===== config.mk =====
export PLATFORM = ihp-sg13g2
export DESIGN_NAME = mdu_iter
export DESIGN_NICKNAME = d
export VERILOG_FILES = /design/src/rtl/mdu_iter.sv
export SDC_FILE = /design/constraint.sdc
export NUM_CORES = 1
export LEC_CHECK = 0
export BUFFER_PORTS_ARGS = -buffer_cell sg13g2_buf_2
export CELL_PAD_IN_SITES_DETAIL_PLACEMENT = 1
export CELL_PAD_IN_SITES_GLOBAL_PLACEMENT = 2
export CORE_MARGIN = 22
export CORE_UTILIZATION = 39
export CTS_CLUSTER_DIAMETER = 150
export DETAILED_ROUTE_END_ITERATION = 7
export GPL_ROUTABILITY_DRIVEN = 0
export PLACE_DENSITY_LB_ADDON = 0.1
export SYNTH_ARGS = -nofsm -noshare
export SYNTH_HDL_FRONTEND = slang
export SYNTH_SLANG_ARGS = --single-unit

===== constraint.sdc =====
create_clock -name clk -period 3.3 [get_ports clk]
set_input_delay 0.165 -clock clk [delete_from_list [all_inputs] [get_ports clk]]
set_output_delay 0.165 -clock clk [all_outputs]
set_load 0.1 [all_outputs]

===== src/rtl/mdu_iter.sv =====
// rtl/mdu_iter.sv - iterative 32-bit multiply/divide unit owning HI/LO
module mdu_iter #(
  parameter int WIDTH = 32
) (
  input  logic             clk,
  input  logic             rst_n,
  input  logic             start,
  input  logic [1:0]       op,
  input  logic [WIDTH-1:0] a,
  input  logic [WIDTH-1:0] b,
  input  logic             hi_we,
  input  logic             lo_we,
  input  logic [WIDTH-1:0] wdata,
  output logic             busy,
  output logic             done,
  output logic [WIDTH-1:0] hi,
  output logic [WIDTH-1:0] lo
);

  typedef enum logic [1:0] {IDLE = 2'd0, CALC = 2'd1, FIX = 2'd2} state_t;

  state_t           state, nstate;
  logic [4:0]       cnt;
  logic [1:0]       op_q;
  logic             sign_q, sign_r, bzero;
  logic [WIDTH-1:0] opnd;      // multiplicand (mul) or divisor (div) magnitude
  logic [WIDTH-1:0] acc_hi;    // upper product half / partial remainder
  logic [WIDTH-1:0] acc_lo;    // multiplier bits / dividend bits -> quotient
  logic [WIDTH-1:0] hi_q, lo_q;
  logic             done_q;
  logic             fix_en;

  // op[0]=0 marks the signed variants, op[1]=1 marks divide
  logic             is_signed, is_div;
  logic [WIDTH-1:0] a_mag, b_mag;
  logic [WIDTH:0]   msum;
  logic [WIDTH:0]   dshift;
  logic             dge;
  logic [WIDTH-1:0] ddiff;
  logic [2*WIDTH-1:0] prod, prod_fix;
  logic [WIDTH-1:0] quo_fix, rem_fix;

  // operand magnitudes and one iteration of the shift-add / restoring-divide datapath
  always_comb begin
    is_signed = ~op[0];
    is_div    = op[1];
    a_mag     = (is_signed && a[WIDTH-1]) ? (~a + 1'b1) : a;
    b_mag     = (is_signed && b[WIDTH-1]) ? (~b + 1'b1) : b;
    msum      = {1'b0, acc_hi} + (acc_lo[0] ? {1'b0, opnd} : '0);
    dshift    = {acc_hi, acc_lo[WIDTH-1]};
    dge       = (dshift >= {1'b0, opnd});
    ddiff     = dshift[WIDTH-1:0] - opnd;
    prod      = {acc_hi, acc_lo};
    prod_fix  = sign_q ? (~prod + 1'b1) : prod;
    // a zero divisor keeps the all-ones quotient regardless of sign
    quo_fix   = (sign_q && !bzero) ? (~acc_lo + 1'b1) : acc_lo;
    rem_fix   = sign_r ? (~acc_hi + 1'b1) : acc_hi;
  end

  // state register
  always_ff @(posedge clk or negedge rst_n) begin
    if (!rst_n) state <= IDLE;
    else        state <= nstate;
  end

  // next-state: launch on start, 32 iterations, one fix-up cycle
  always_comb begin
    nstate = state;
    case (state)
      IDLE:    if (start) nstate = CALC;
      CALC:    if (cnt == 5'd31) nstate = FIX;
      FIX:     nstate = IDLE;
      default: nstate = IDLE;
    endcase
  end

  // state-decoded outputs
  always_comb begin
    busy   = (state != IDLE);
    fix_en = (state == FIX);
  end

  // datapath, HI/LO and the registered done pulse
  always_ff @(posedge clk or negedge rst_n) begin
    if (!rst_n) begin
      cnt    <= '0;
      op_q   <= '0;
      sign_q <= 1'b0;
      sign_r <= 1'b0;
      bzero  <= 1'b0;
      opnd   <= '0;
      acc_hi <= '0;
      acc_lo <= '0;
      hi_q   <= '0;
      lo_q   <= '0;
      done_q <= 1'b0;
    end else begin
      done_q <= fix_en;
      case (state)
        IDLE: begin
          if (hi_we) hi_q <= wdata;
          if (lo_we) lo_q <= wdata;
          if (start) begin
            op_q   <= op;
            cnt    <= '0;
            acc_hi <= '0;
            acc_lo <= is_div ? a_mag : b_mag;
            opnd   <= is_div ? b_mag : a_mag;
            sign_q <= is_signed & (a[WIDTH-1] ^ b[WIDTH-1]);
            sign_r <= is_signed & a[WIDTH-1];
            bzero  <= (b == '0);
          end
        end
        CALC: begin
          cnt <= cnt + 5'd1;
          if (op_q[1]) begin
            acc_hi <= dge ? ddiff : dshift[WIDTH-1:0];
            acc_lo <= {acc_lo[WIDTH-2:0], dge};
          end else begin
            acc_hi <= msum[WIDTH:1];
            acc_lo <= {msum[0], acc_lo[WIDTH-1:1]};
          end
        end
        FIX: begin
          if (op_q[1]) begin
            lo_q <= quo_fix;
            hi_q <= rem_fix;
          end else begin
            {hi_q, lo_q} <= prod_fix;
          end
        end
        default: ;
      endcase
    end
  end

  assign done = done_q;
  assign hi   = hi_q;
  assign lo   = lo_q;

endmodule


===== ihp-sg13g2_excerpts/config.mk =====
# Excerpt of ihp-sg13g2/config.mk
# The design's config.mk overrides what is set with ?=.
export DONT_USE_CELLS += \
sg13g2_lgcp_1 \
sg13g2_sighold \
sg13g2_slgcp_1 \
sg13g2_dfrbp_2
export CORE_MARGIN ?= 17.5
export PLACE_DENSITY ?= 0.65
export MIN_ROUTING_LAYER    ?= Metal2
export MAX_ROUTING_LAYER    ?= Metal5

===== ihp-sg13g2_excerpts/tech.lef =====
# Excerpt of ihp-sg13g2/lef/sg13g2_tech.lef
LAYER Metal1
  TYPE ROUTING ;
  DIRECTION HORIZONTAL ;
  PITCH 0.42 ;
  WIDTH 0.16 ;
END Metal1
LAYER Metal2
  TYPE ROUTING ;
  DIRECTION VERTICAL ;
  PITCH 0.48 ;
  WIDTH 0.20 ;
END Metal2
LAYER Metal3
  TYPE ROUTING ;
  DIRECTION HORIZONTAL ;
  PITCH 0.42 ;
  WIDTH 0.20 ;
END Metal3
LAYER Metal4
  TYPE ROUTING ;
  DIRECTION VERTICAL ;
  PITCH 0.48 ;
  WIDTH 0.20 ;
END Metal4
LAYER Metal5
  TYPE ROUTING ;
  DIRECTION HORIZONTAL ;
  PITCH 0.42 ;
  WIDTH 0.20 ;
END Metal5
# Excerpt of ihp-sg13g2/lef/sg13g2_stdcell.lef
SITE CoreSite
  CLASS CORE ;
  SIZE 0.48 BY 3.78 ;
END CoreSite

===== ihp-sg13g2_excerpts/setRC.tcl =====
# Excerpt of ihp-sg13g2/setRC.tcl
# kohm/um and pF/um, for estimates until the routed wires are extracted.
set_layer_rc -layer Metal2 -resistance 2.53519E-03 -capacitance 1.69121E-04
set_layer_rc -layer Metal3 -resistance 1.54329E-03 -capacitance 1.82832E-04
set_layer_rc -layer Metal4 -resistance 6.31424E-04 -capacitance 1.66454E-04
set_layer_rc -layer Metal5 -resistance 6.84051E-04 -capacitance 8.57431E-05
set_wire_rc -signal -resistance 2.07259E-03 -capacitance 1.73072E-04
set_wire_rc -clock -resistance 2.48603E-03 -capacitance 1.44812E-04

===== ihp-sg13g2_excerpts/cells.lib =====
/* An excerpt, not the whole library; the values are those that the flow read. Cells: for some kinds
   of gate, the type with the most instances after synthesis of the first run. It also covers part
   of the worst setup path after synthesis of the first run. Some of that path's arcs have their
   delay table, in full. Where several tables fit an arc's edges, the slowest sets its delay; tables
   that set no delay on this path are left out. Further tables are examples, with their first few
   index points only. Everything else is left out. */
/* ihp-sg13g2/lib/sg13g2_stdcell_typ_1p20V_25C.lib */
library (sg13g2_stdcell_typ_1p20V_25C) {
  delay_model : table_lookup;
  capacitive_load_unit (1,pf);
  leakage_power_unit : "1pW";
  time_unit : "1ns";
  voltage_unit : "1V";
  input_threshold_pct_fall : 50;
  input_threshold_pct_rise : 50;
  nom_temperature : 25;
  nom_voltage : 1.2;
  output_threshold_pct_fall : 50;
  output_threshold_pct_rise : 50;
  slew_lower_threshold_pct_fall : 20;
  slew_lower_threshold_pct_rise : 20;
  slew_upper_threshold_pct_fall : 80;
  slew_upper_threshold_pct_rise : 80;
  operating_conditions (sg13g2_stdcell_typ_1p20V_25C) {
    process : 1;
    temperature : 25;
    voltage : 1.2;
  }
  power_lut_template (POWER_7x7ds1) {
    variable_1 : input_transition_time;
    variable_2 : total_output_net_capacitance;
  }
  lu_table_template (TIMING_DELAY_7x7ds1) {
    variable_1 : input_net_transition;
    variable_2 : total_output_net_capacitance;
  }
  cell (sg13g2_and4_1) {
    area : 14.5152;
    pin (X) {
      direction : "output";
      function : "(A*B*C*D)";
      timing () {
        related_pin : "C";
        timing_sense : positive_unate;
        timing_type : combinational;
        cell_rise (TIMING_DELAY_7x7ds1) {
          index_1 ("0.0186, 0.0966, 0.174, 0.3294, 0.6408, 1.263, 2.5074");
          index_2 ("0.001, 0.0234, 0.039, 0.0648, 0.108, 0.18, 0.3");
          values ( \
            "0.135677, 0.218892, 0.264012, 0.336482, 0.456441, 0.65585, 0.988265", \
            "0.163985, 0.247489, 0.292928, 0.36531, 0.48539, 0.684994, 1.01794", \
            "0.185561, 0.270213, 0.315775, 0.388469, 0.508559, 0.708161, 1.04128", \
            "0.219531, 0.307341, 0.353256, 0.42628, 0.546785, 0.74646, 1.07889", \
            "0.270197, 0.363509, 0.410133, 0.483019, 0.603446, 0.803371, 1.13614", \
            "0.337828, 0.445484, 0.495133, 0.56716, 0.688023, 0.887675, 1.21953", \
            "0.431613, 0.562597, 0.6174, 0.694354, 0.817206, 1.01706, 1.35046" \
          );
        }
      }
    }
    pin (A) {
      direction : "input";
      capacitance : 0.00236977;
    }
    pin (B) {
      direction : "input";
      capacitance : 0.00249579;
    }
    pin (C) {
      direction : "input";
      capacitance : 0.00249119;
    }
    pin (D) {
      direction : "input";
      capacitance : 0.00249915;
    }
  }
  cell (sg13g2_buf_1) {
    area : 7.2576;
    cell_leakage_power : 110.317;
    pin (X) {
      direction : "output";
      function : "A";
    }
    pin (A) {
      direction : "input";
      capacitance : 0.00226339;
    }
  }
  cell (sg13g2_buf_2) {
    area : 9.072;
    pin (X) {
      direction : "output";
      function : "A";
      timing () {
        related_pin : "A";
        timing_sense : positive_unate;
        timing_type : combinational;
        cell_rise (TIMING_DELAY_7x7ds1) {
          index_1 ("0.0186, 0.0966, 0.174, 0.3294, 0.6408, 1.263, 2.5074");
          index_2 ("0.001, 0.0468, 0.078, 0.1296, 0.216, 0.36, 0.6");
          values ( \
            "0.0560683, 0.126202, 0.169967, 0.241918, 0.362315, 0.562233, 0.895548", \
            "0.0935084, 0.164723, 0.20844, 0.280341, 0.400506, 0.601202, 0.934418", \
            "0.117733, 0.190429, 0.234213, 0.306203, 0.42641, 0.626761, 0.960431", \
            "0.152792, 0.229717, 0.272788, 0.344359, 0.46425, 0.664215, 0.997503", \
            "0.200937, 0.287749, 0.330368, 0.401223, 0.520785, 0.719891, 1.05289", \
            "0.26609, 0.368462, 0.411913, 0.48229, 0.601108, 0.800279, 1.13212", \
            "0.354724, 0.48041, 0.528316, 0.600564, 0.719995, 0.917843, 1.24889" \
          );
        }
      }
    }
    pin (A) {
      direction : "input";
      capacitance : 0.00261926;
    }
  }
  cell (sg13g2_nand2_1) {
    area : 7.2576;
    cell_leakage_power : 81.2456;
    pin (Y) {
      direction : "output";
      function : "!(A*B)";
      internal_power () {
        related_pin : "B";
        rise_power (POWER_7x7ds1) {
          index_1 ("0.0186, 0.0966");
          index_2 ("0.001, 0.0234");
          values ( \
            "0.00191815, 0.00206323", \
            "0.00176814, 0.00192937" \
          );
        }
      }
    }
    pin (A) {
      direction : "input";
      capacitance : 0.00288593;
    }
    pin (B) {
      direction : "input";
      capacitance : 0.00297812;
    }
  }
  cell (sg13g2_nor2_1) {
    area : 7.2576;
    cell_leakage_power : 82.9235;
    pin (Y) {
      direction : "output";
      function : "!(A+B)";
    }
    pin (A) {
      direction : "input";
      capacitance : 0.00304068;
    }
    pin (B) {
      direction : "input";
      capacitance : 0.00291906;
    }
  }
  cell (sg13g2_o21ai_1) {
    area : 9.072;
    cell_leakage_power : 126.64;
    pin (Y) {
      direction : "output";
      function : "!((A1+A2)*B1)";
      internal_power () {
        related_pin : "B1";
        rise_power (POWER_7x7ds1) {
          index_1 ("0.0186, 0.0966");
          index_2 ("0.001, 0.0234");
          values ( \
            "0.00172614, 0.00224959", \
            "0.00156982, 0.00200902" \
          );
        }
      }
    }
    pin (A1) {
      direction : "input";
      capacitance : 0.00337155;
    }
    pin (A2) {
      direction : "input";
      capacitance : 0.0033406;
    }
    pin (B1) {
      direction : "input";
      capacitance : 0.00320963;
    }
  }
  cell (sg13g2_xnor2_1) {
    area : 14.5152;
    pin (Y) {
      direction : "output";
      function : "!(A^B)";
      timing () {
        related_pin : "B";
        timing_sense : positive_unate;
        timing_type : combinational;
        when : "A";
        cell_rise (TIMING_DELAY_7x7ds1) {
          index_1 ("0.0186, 0.0966, 0.174, 0.3294, 0.6408, 1.263, 2.5074");
          index_2 ("0.001, 0.0234, 0.039, 0.0648, 0.108, 0.18, 0.3");
          values ( \
            "0.0680719, 0.134896, 0.177704, 0.248856, 0.36832, 0.567506, 0.899342", \
            "0.100331, 0.168662, 0.211868, 0.283028, 0.402285, 0.601294, 0.933372", \
            "0.121679, 0.190904, 0.234317, 0.305513, 0.424818, 0.623668, 0.955764", \
            "0.151833, 0.223555, 0.266759, 0.337825, 0.457747, 0.656362, 0.988317", \
            "0.193827, 0.272249, 0.315637, 0.386263, 0.505466, 0.704191, 1.03646", \
            "0.248798, 0.339586, 0.384086, 0.45566, 0.573466, 0.77121, 1.1025", \
            "0.320612, 0.432492, 0.480335, 0.552726, 0.672576, 0.87284, 1.20327" \
          );
        }
      }
    }
    pin (A) {
      direction : "input";
      capacitance : 0.00562179;
    }
    pin (B) {
      direction : "input";
      capacitance : 0.00508831;
    }
  }
}

# == After elaboration in Yosys (flattened, before gate mapping) ==
# Cells that the tools add are included.
# word_totals
reg_bits,173
input_bits,103
out_inout_bits,66
elab_cells,77
# classes
add_sub_neg,8
n_lt_le_gt_ge,1
n_eq_ne,7
n_mux,26
bitwise_logic,9
reduce_logical,14
# op_table
operator,n
32-bit two-way mux,16
32-bit one-hot mux with 2 select lines,4
32-bit by 1-bit adder with 32-bit output (second input constant),4
32-bit NOT,4
64-bit by 1-bit adder with 64-bit output (second input constant),1
64-bit two-way mux,1
64-bit NOT,1
32-bit by 32-bit adder with 33-bit output,1
33-bit by 32-bit greater-or-equal comparator with 1-bit output,1
32-bit logical NOT,1
32-bit subtractor,1
5-bit one-hot mux with 2 select lines,1
2-bit AND reduction,5
2-bit != test (second input constant),4
2-bit nonzero test,3
5-bit by 1-bit adder with 5-bit output (second input constant),1
5-bit == test (second input constant),1
5-bit two-way mux,1
2-bit two-way mux,2
2-bit one-hot mux with 2 select lines,1
1-bit logical AND,3
1-bit bitwise AND,2
2-bit by 1-bit == test with 1-bit output (second input constant),1
2-bit == test (second input constant),1
other kinds (4),4

# == Logic depth before layout (Yosys ltp) ==
# Gate-level depths: netlist of the first run.
# depth
ltp_word,6
mapped_depth,20
mapped_depth_nobuf,13

# == Least setup slack after synthesis of the first run ==
# Ideal clock, no wire load.
# synth_path
path_kind,reg2reg
start,register acc_lo[0]
end,"register hi_q[27], in the netlist hi[27]"
setup_ps,128
arrival_time_ps,2168
t_required_ps,3172
path_slack_ps,1004
stages_incl_launch_ff,20
n_path_buf,7
synth_period_minus_slack_ps,2296
path_cell_list,dfrbpq_1 -> buf_4 -> or4_1 -> buf_2 -> nor4_2 -> and4_1 -> buf_2 -> nand3_1 -> buf_4 -> or4_1 -> buf_2 -> nor4_2 -> nand2b_1 -> and2_1 -> buf_8 -> nand2b_1 -> buf_2 -> o21ai_1 -> xnor2_1 -> a21oi_1
# synth_between
elab_chain_len,5
# synth_rtl
item,line,source
from (decl),28,logic [WIDTH-1:0] acc_lo;
from (signal assigned),107,acc_lo <= is_div ? a_mag : b_mag;
from (signal assigned),118,"acc_lo <= {acc_lo[WIDTH-2:0], dge};"
from (signal assigned),121,"acc_lo <= {msum[0], acc_lo[WIDTH-1:1]};"
64-bit NOT,54,prod_fix = sign_q ? (~prod + 1'b1) : prod;
64-bit by 1-bit adder with 64-bit output,54,
64-bit two-way mux,54,
32-bit two-way mux,125,if (op_q[1]) begin
32-bit one-hot mux with 2 select lines,99,case (state)
to (signal assigned),101,if (hi_we) hi_q <= wdata;
to (signal assigned),127,hi_q <= rem_fix;
to (signal assigned),129,"{hi_q, lo_q} <= prod_fix;"
to (decl),29,"logic [WIDTH-1:0] hi_q, lo_q;"
# Every way passes these cells.
# A chain may end at the register's enable or synchronous reset.

# == Worst setup path in the final report of the first run ==
# layout_path
start,register acc_lo[0]
end,register acc_hi[28]
# layout_between
elab_chain_len,4
# layout_rtl
item,line,source
32-bit two-way mux,49,"msum = {1'b0, acc_hi} + (acc_lo[0] ? {1'b0, opnd} : '0);"
32-bit by 32-bit adder with 33-bit output,49,
32-bit two-way mux,116,if (op_q[1]) begin
32-bit one-hot mux with 2 select lines,99,
to (signal assigned),117,acc_hi <= dge ? ddiff : dshift[WIDTH-1:0];
to (signal assigned),120,acc_hi <= msum[WIDTH:1];
to (decl),27,logic [WIDTH-1:0] acc_hi;
# Every way passes these cells.

# == The excerpt's cells in the synthesized netlist of the first run ==
# synth_cells_by_type
lib_cell,n,total_area_um2
o21ai_1,252,2286.1
nand2_1,242,1756.3
buf_1,195,1415.2
nor2_1,188,1364.4
xnor2_1,179,2598.2
buf_2,43,390.1
and4_1,9,130.6
other types (31),1091,19148.7
total,2199,29089.8

# == Cell delays on the worst setup path before layout of the first run ==
# Ideal clock, no wire load.
# synth_path_start
path_kind,reg2reg
launch_clock_arrival_ns,0.0000
# synth_arcs
lib_cell,arc,edge_in_out,input_transition_ns,output_load_pF,arc_delay_ns,out_arrival_ns
dfrbpq_1,CLK->Q,rise->fall,0.0000,0.0036,0.1515,0.1515
buf_4,A->X,fall->fall,0.0218,0.0147,0.0735,0.2250
or4_1,A->X,fall->fall,0.0265,0.0026,0.1951,0.4201
buf_2,A->X,fall->fall,0.0407,0.0143,0.0893,0.5094
nor4_2,A->Y,fall->rise,0.0356,0.0108,0.1753,0.6848
and4_1,C->X,rise->rise,0.1530,0.0027,0.1860,0.8708
buf_2,A->X,rise->rise,0.0390,0.0122,0.0831,0.9539
nand3_1,B->Y,rise->fall,0.0375,0.0036,0.0752,1.0291
buf_4,A->X,fall->fall,0.0658,0.0176,0.0967,1.1258
or4_1,B->X,fall->fall,0.0300,0.0026,0.1913,1.3171
buf_2,A->X,fall->fall,0.0407,0.0142,0.0892,1.4063
nor4_2,D->Y,fall->rise,0.0354,0.0023,0.0752,1.4815
nand2b_1,A_N->Y,rise->rise,0.0868,0.0064,0.0972,1.5787
and2_1,A->X,rise->rise,0.0440,0.0087,0.1006,1.6792
buf_8,A->X,rise->rise,0.0493,0.0338,0.0836,1.7628
nand2b_1,B->Y,rise->fall,0.0315,0.0026,0.0485,1.8114
buf_2,A->X,fall->fall,0.0336,0.0180,0.0910,1.9023
o21ai_1,A2->Y,fall->rise,0.0408,0.0051,0.0961,1.9984
xnor2_1,B->Y,rise->rise,0.0938,0.0031,0.1056,2.1040
a21oi_1,A2->Y,rise->fall,0.0679,0.0014,0.0639,2.1679
# synth_path_end
arrival_time_ns,2.1679
t_required_ns,3.1720
path_slack_ns,1.0042

==> results, run 1 <==
- During placement, the flow inserted port buffers numbering 168.
- The tool flagged a number of max-cap violations equal to 0.
- The final layout net count is 2477.
- Setup violations remaining at the end of the flow were counted as 0.
- Detailed routing inserted a total of 15990 vias.
- The total power consumption of the routed design is 0.01695 W.
- The most frequently used flop master after synthesis is dfrbpq_1.
- The count of routing violations after the opening detailed-route iteration is 866.
- The run finished, with violations left.
- After detailed routing, the average wire length per cell comes to 35.92 µm.
- The total clock buffers created by CTS is 49.
- Counting instances in the post-synthesis netlist gives the leading cell types as o21ai_1, nand2_1, buf_1.
- The detailed-route DRC error count is 0.
- TritonCTS built the clock tree.
- The die outline area is 100600 µm².
- The first-pass GRT wire length is 127100 µm.
- The setup slack after placement is 0.3152 ns.
- For this design the static power due to leakage is 2618 nW.
- STA classifies the critical path endpoint as a register.
- In this run the core area contains 72 standard-cell rows.
- Global routing consumed, on the Metal2 layer, 29.57% of the routing resources.
- The relative max-transition margin is 80.24%.
- The area fraction of the dominant cell type after synthesis is 28.97%.
- In the routed layout, each cell is associated on average with a via count of 6.706.
- The vertical extent of the die is 317.1 µm.
- For the worst flop-to-flop path, the logic depth is 18.
- The number of max-fanout violations in the final report is 1.
- Of the synthesized area, sequential elements account for 28.97%.
- The required time reported for the critical path endpoint is 3.55 ns.
- The net count after synthesis is 2302.
- Setup repair after global routing left no endpoint under its margin.
- The final critical-path setup slack is 0.3045 ns.
- The final reports fail on max-fanout violations.
- The tap cell instance count is 0.
- STA classifies the critical path startpoint as a register.
- The count of nets left with antenna violations once routing finished came out at 0.
- The number of global-route vias before repair came to 16560.
- The max-slew violation count is 0.
- After legalization and detailed placement, the total HPWL measured 71070 µm.
- The clock slew seen by the registers of the worst setup and hold paths is 0.03 ns.
- The finished layout holds 2384 standard cells, fillers aside.
- In this run the number of H-tree levels came out at 5.
- The growth of design area from synthesis to finish is 7.727%.
- The final critical delay including setup and external delays is 2.996 ns.
- The chip width is 317.1 µm.
- For this run, the number of Yosys warnings is 1.
- The total of hold buffers inserted after clock tree synthesis is 0.
- Synthesis produced a netlist whose cell count is 2199.
- The cell with the most instances after synthesis is o21ai_1.
- The cell type with the largest total area after synthesis is dfrbpq_1.
- The final number of hold-violating endpoints came to 0.
- The netlist uses 38 different library cells.
- The buffer type at the clock tree root is buf_8.
- The maximum resistive drop on vdd is 9003 µV.
- At the worst endpoint, the arrival time is 3.25 ns.
- For the pin with the worst max-slew slack, the measured transition is 0.4954 ns.
- Sorting the synthesized cells by area gives the leading types as dfrbpq_1, xnor2_1, o21ai_1.
- The number of antenna diodes in the final layout is 0.
- The mean instance size in the synthesized netlist is 13.23 µm².
- For the final routed database, the setup TNS stands at 0 ns.
- The power density over the cells is 540.9 nW/µm².
- For this run, the top clock speed supported by timing is 333.8 MHz.
- The core region is 74200 µm².
- With fillers left out, the area of the finished cells amounts to 31340 µm².
- The worst register-to-register path begins at acc_lo[0].
- The instance area at placement is 29770 µm².
- The number of antenna violations at the first check in global routing is 0.
- For this run, the detailed router's first-pass iteration total came to 5.
- Along the worst path, the maximum fanout reaches 8.
- The total routing resource utilization after global routing is 10.95%.
- In the global route stage, Metal3 resource usage came out at 15.47%.
- For this run, global-route usage on Metal4 was measured as 0.2859%.
- At the later pin of the worst-skew pair, clock insertion delay measures 0.39 ns.
- The TritonCTS sink count is 172.
- After detailed routing, the total wire length is 85640 µm.
- The fraction of the cycle the final worst path needs is 90.77%.
- The kind of path behind the tightest hold check is in -> async.
- The instance count after placement with tap cells included is 2323.
- Counting flops and latches in the post-synthesis netlist gives 172.
- Once the floorplan was initialized, standard cells occupied 39.21% of the core.
- On the final layout, the worst clock skew is 0.01042 ns.
- The layer flagged by global routing as most heavily used is Metal2.
- The startpoint of the most critical setup path is acc_lo[0].
- Of the cells placed in the final design, the portion with a size suffix greater than 1 is 10.44%.
- The I/O pin total is 169.
- In this run the cell area of the synthesized design comes to 29090 µm².
- In this run the deepest clock path goes through 3 buffers.
- The critical path is of the reg -> reg type.
- The pin count of the biggest net entering global routing is 17.
- The total overflow left after global routing is 0.
==> registers in the layout, summed over array words and instances, names as in the netlist <==
name,flops
acc_hi,32
acc_lo,32
bzero,1
cnt,5
done,1
hi,32
lo,32
op_q,1
opnd,32
sign_q,1
sign_r,1
state,2
==> power breakdown <==
group / switching [W] / internal, W
Clock: 0.000776 / 0.00145
Sequential: 0.000770 / 0.00432
Combinational: 0.00621 / 0.00341
Total: 0.00776 / 0.00919
==> layout make-up <==
cell class | count | area, µm²
flip-flops and latches | 172 | 8426
multi-input cells | 1678 | 17700
inverters | 70 | 395.5
fillers | 5425 | 42860
repair buffers | 403 | 3253
clock inverters | 12 | 65.32
clock buffers | 49 | 1504
==> metal layers <==
layer	wire length, µm	vias up
Metal1	-	7920
Metal2	49230	7771
Metal3	33860	296
Metal4	2540	0
Metal5	0	-
==> placed cells by master, fill, tap and decap left out, types with 27 or more instances in the layout <==
| cell type | netlist | final |
|---|---|---|
| o21ai_1 | 252 | 252 |
| nand2_1 | 242 | 242 |
| buf_1 | 195 | 231 |
| nor2_1 | 188 | 188 |
| xnor2_1 | 179 | 179 |
| a21oi_1 | 174 | 174 |
| dfrbpq_1 | 172 | 172 |
| buf_2 | 43 | 169 |
| mux2_1 | 114 | 114 |
| inv_1 | 64 | 76 |
| a22oi_1 | 60 | 60 |
| xor2_1 | 59 | 59 |
| nor3_1 | 50 | 50 |
| nor2b_1 | 46 | 46 |
| a221oi_1 | 46 | 46 |
| nand2b_1 | 40 | 40 |
| and2_1 | 37 | 37 |
| buf_8 | 9 | 33 |
| nand3_1 | 32 | 32 |
| or2_1 | 27 | 27 |
| a21o_1 | 27 | 27 |
==> timing repair <==
item / CTS / global route
setup buffers: 0 / 0
gates resized for setup: 0 / 1
endpoints found under the setup margin: 0 / 1
==> final timing paths <==
path                         endpoint  slack, ns
max                        acc_hi[28]       0.30
min                             lo[0]       0.05
max reg2reg                acc_hi[28]       0.30
min reg2reg                  opnd[25]       0.29
max in group asynchronous      lo[24]       2.20
min in group clk               hi[23]       0.05
==> worst max-delay path, stage by stage (launching register included) <==
cell and delay, ns:
dfrbpq_1 0.18, buf_1 0.21, buf_1 0.20, buf_1 0.21, buf_2 0.18, buf_1 0.17, a21oi_1 0.12, nor4_1 0.17
a22oi_1 0.11, and2_1 0.12, and2_1 0.09, nor3_1 0.11, a221oi_1 0.12, o21ai_1 0.16, o21ai_1 0.17, a221oi_1 0.24
a21oi_1 0.09, o21ai_1 0.06, nand4_1 0.13
==> per-stage QoR <==
step                      utilization, %  hold slack, ns
final                              42.24         0.05064
after global routing               42.24       0.0003924
after CTS                          42.23        0.004334
after detailed placement           40.12          0.2835
after global placement             40.12          0.2737
after floorplan                        -          0.2620
==> logic make-up after synthesis <==
kind of cell              share of synthesized area (%)
xor gates and xnor gates                          11.88
DFF                                               28.97
and+or+nand+nor                                   22.79
buffers and inverters                             10.21
AOI/OAI and AO/OA                                 19.05
muxes                                             7.110
No activity file was read; power rests on OpenSTA's default activity.
==> run 2, diff against run 1 <==
--- a/config.mk
+++ b/config.mk
@@ -12,8 +12,9 @@
 export CORE_UTILIZATION = 39
 export CTS_CLUSTER_DIAMETER = 150
 export DETAILED_ROUTE_END_ITERATION = 7
-export GPL_ROUTABILITY_DRIVEN = 0
+export GPL_TIMING_DRIVEN = 0
 export PLACE_DENSITY_LB_ADDON = 0.1
+export SLEW_MARGIN = 20
 export SYNTH_ARGS = -nofsm -noshare
 export SYNTH_HDL_FRONTEND = slang
 export SYNTH_SLANG_ARGS = --single-unit
==> results, run 2 (synthesized netlist as in run 1, its figures left out) <==
- The maximum single-stage delay on the critical path is 0.23 ns.
- Walking the worst path, the cells encountered are buf_4, or4_1, buf_2, nor4_2, buf_2, and4_1, buf_2, nand3_1, buf_4, or4_1, buf_2, nor4_2, nand2b_2, buf_4, buf_2, and2_1, buf_2, nand2_1, xnor2_1, o21ai_1.
- The vertical extent of the die is 317.1 µm.
- The number of input and output port buffers inserted is 156.
- The pre-antenna-repair detailed-routing pass consisted of 4 iterations.
- Based on the critical path, the design can be clocked at up to 311.3 MHz.
- The count of routing violations after the opening detailed-route iteration is 942.
- Of the total power, registers draw 24.6%.
- The core utilization of the finished layout is 45.53%.
- Summing all multi-input logic gate instances after layout gives 17700 µm².
- The overall overflow remaining after global route is 0.
- The final total negative setup slack is 0 ns.
- For this design, the slowest cell found on the critical path is xnor2_1.
- The switching share of power is 46.55%.
- The total clock buffers created by CTS is 49.
- Setup repair after global routing could not meet its margin everywhere.
- The cell sitting at the root of the clock tree is a buf_8.
- The required time reported for the critical path endpoint is 3.55 ns.
- The checks that failed: max-fanout violations.
- The final worst clock skew is 0.02142 ns.
- For this design the total switching power over the nets is 0.008613 W.
- Pin placement for this block handled 169 I/O pins.
- The most common cell after layout, fill and taps aside is buf_1.
- The worst path meets setup with 0.08800 ns of slack.
- Along the worst path, the maximum fanout reaches 8.
- The clock tree from TritonCTS is done.
- Fill cells in the final layout number 5426.
- The die outline area is 100600 µm².
- Prior to clock tree synthesis, the placed netlist has a worst setup slack of -0.7620 ns.
- The number of global-route vias before repair was 17890.
- The top cell types in the final layout, fill and taps aside, are buf_1, o21ai_1, nand2_1, buf_2, nor2_1.
- During tapcell insertion the tool placed 0 well taps.
- The clock passes through at most 3 buffers.
- The clock tree synthesis step divided the H-tree into 5 levels.
- After layout, the worst path uses 97.33% of the clock period.
- The total power consumption of the routed design is 0.01850 W.
- The first-pass GRT wire length is 147100 µm.
- The portion of total power attributed to combinational logic is 63.2%.
- The via-per-instance ratio is 6.601.
- The worst pin sits at a relative slew slack of 81.28%.
- The number of antenna violations at the first check in global routing is 0.
- The detailed-route wire length per cell is 39.60 µm.
- Counting stages on the worst path, the most repeated cell is buf_2.
- Wires add up to 103800 µm.
- The clock network fraction of total power is 12.2%.
- The element type at the critical path start is a register.
- Setup violations remaining at the end of the flow were counted as 0.
- The path class of the tightest hold or removal check is in -> reg.
- For this design the static power due to leakage is 2473 nW.
- The chip width is 317.1 µm.
- The final HPWL from detailed placement is 86870 µm.
- The clock latency on the worst-skew pair is 0.40 ns.
- The tree built by TritonCTS fans out to 172 sinks.
- The detailed-route DRC error count is 0.
- The internal power summed over all cells is 0.009888 W.
- The summed area of non-filler cells in the final layout is 33790 µm².
- Detailed routing inserted a total of 17310 vias.
- For this configuration, the core starts out at a cell density of 39.21%.
- The register area is 8426 µm².
- The max-slew violation count is 0.
- The maximum resistive drop on vdd is 11440 µV.
- For the worst setup path, the data arrival time is 3.46 ns.
- Global routing used 13.16% of the available tracks.
- The remaining antenna violation count after routing is 0.
- Subtracting the final worst setup slack from the clock period gives 3.212 ns.
- The number of cell rows is 72.
- Clock-pin slew was measured on the worst setup and hold paths at 0.03 ns.
- The ratio of cells with drive above 1 in the final layout is 12.90%.
- The run finished, with violations left.
- The pin count of the biggest net entering global routing is 17.
- The worst setup path is captured at a register.
- The number of max-fanout violations in the final report is 1.
- In the final design database the tool counted 2713 nets.
- The final number of hold-violating endpoints is 0.
- The core area is 74200 µm².
- The critical path class is reg -> reg.
- Across the run, the number of max-cap violations was 0.
- The growth of design area from synthesis to finish is 16.13%.
- The power density over the cells is 547.7 nW/µm².
- The transition time at the pin with the least slew margin is 0.4694 ns.
- The final weighted congestion of routability-driven global placement is 0.5371.
- Once placement finished, the instance area stood at 31810 µm².
## run 2: final cells by class
class	count	area share, %
sequential	172	24.94
timing repair buffer	360	9.183
buffer	279	7.626
clock inverter	12	0.1933
inverter	70	1.181
clock buffer	49	4.452
multi-input combinational	1678	52.39
antenna	2	0.03222
## run 2: per-stage QoR
| step | hold WS [ns] | cells |
|---|---|---|
| after detailed placement | 0.2861 | 2534 |
| after CTS | 0.0001042 | 2609 |
| final | 0.06498 | 2622 |
| after floorplan | 0.2620 | 2199 |
| after global placement | 0.2821 | 2355 |
| after global routing | 0.0005980 | 2620 |
## run 2: layer usage
metal	up-vias	routed length [µm]	GRT usage, %
Metal1	8395	-	-
Metal2	8417	52440	31.48
Metal3	486	46630	21.48
Metal4	10	4542	0.7442
Metal5	-	208	0
## run 2: power by group through the flow
stage	Sequential, W	Clock (W)	Combinational [W]
2_1_floorplan	0.00584	0	0.00667
3_3_place_gp	0.00457	0	0.0108
3_5_place_dp	0.00458	0	0.0115
4_1_cts	0.00455	0.00226	0.0116
5_1_grt	0.00461	0.00236	0.0126
6_report	0.00456	0.00226	0.0117
## run 2: what timing repair did
item,in CTS,in global routing
endpoints found under the hold margin,17,2
setup buffers,0,9
pin swaps,0,9
gates resized for setup,11,14
hold buffers,14,2
setup endpoints to repair,27,43
## run 2: worst paths after layout
path / from / end / slack (ns) / cells after the start
max: acc_lo[0] / hi[22] / 0.09 / 20
min: wdata[9] / hi[9] / 0.06 / 4
max reg2reg: acc_lo[0] / hi[22] / 0.09 / 20
min reg2reg: cnt[4] / cnt[4] / 0.30 / 1
max in group asynchronous: rst_n / lo[17] / 2.06 / 5
min in group asynchronous: rst_n / lo[28] / 0.48 / 3
## run 2: critical path, delay by kind of cell (launching register included)
kind / cells / cell delay [ns]
compound gates: 1 / 0.16
xor+xnor: 1 / 0.23
buf+inv: 9 / 1.06
flops: 1 / 0.17
simple gates: 9 / 1.46
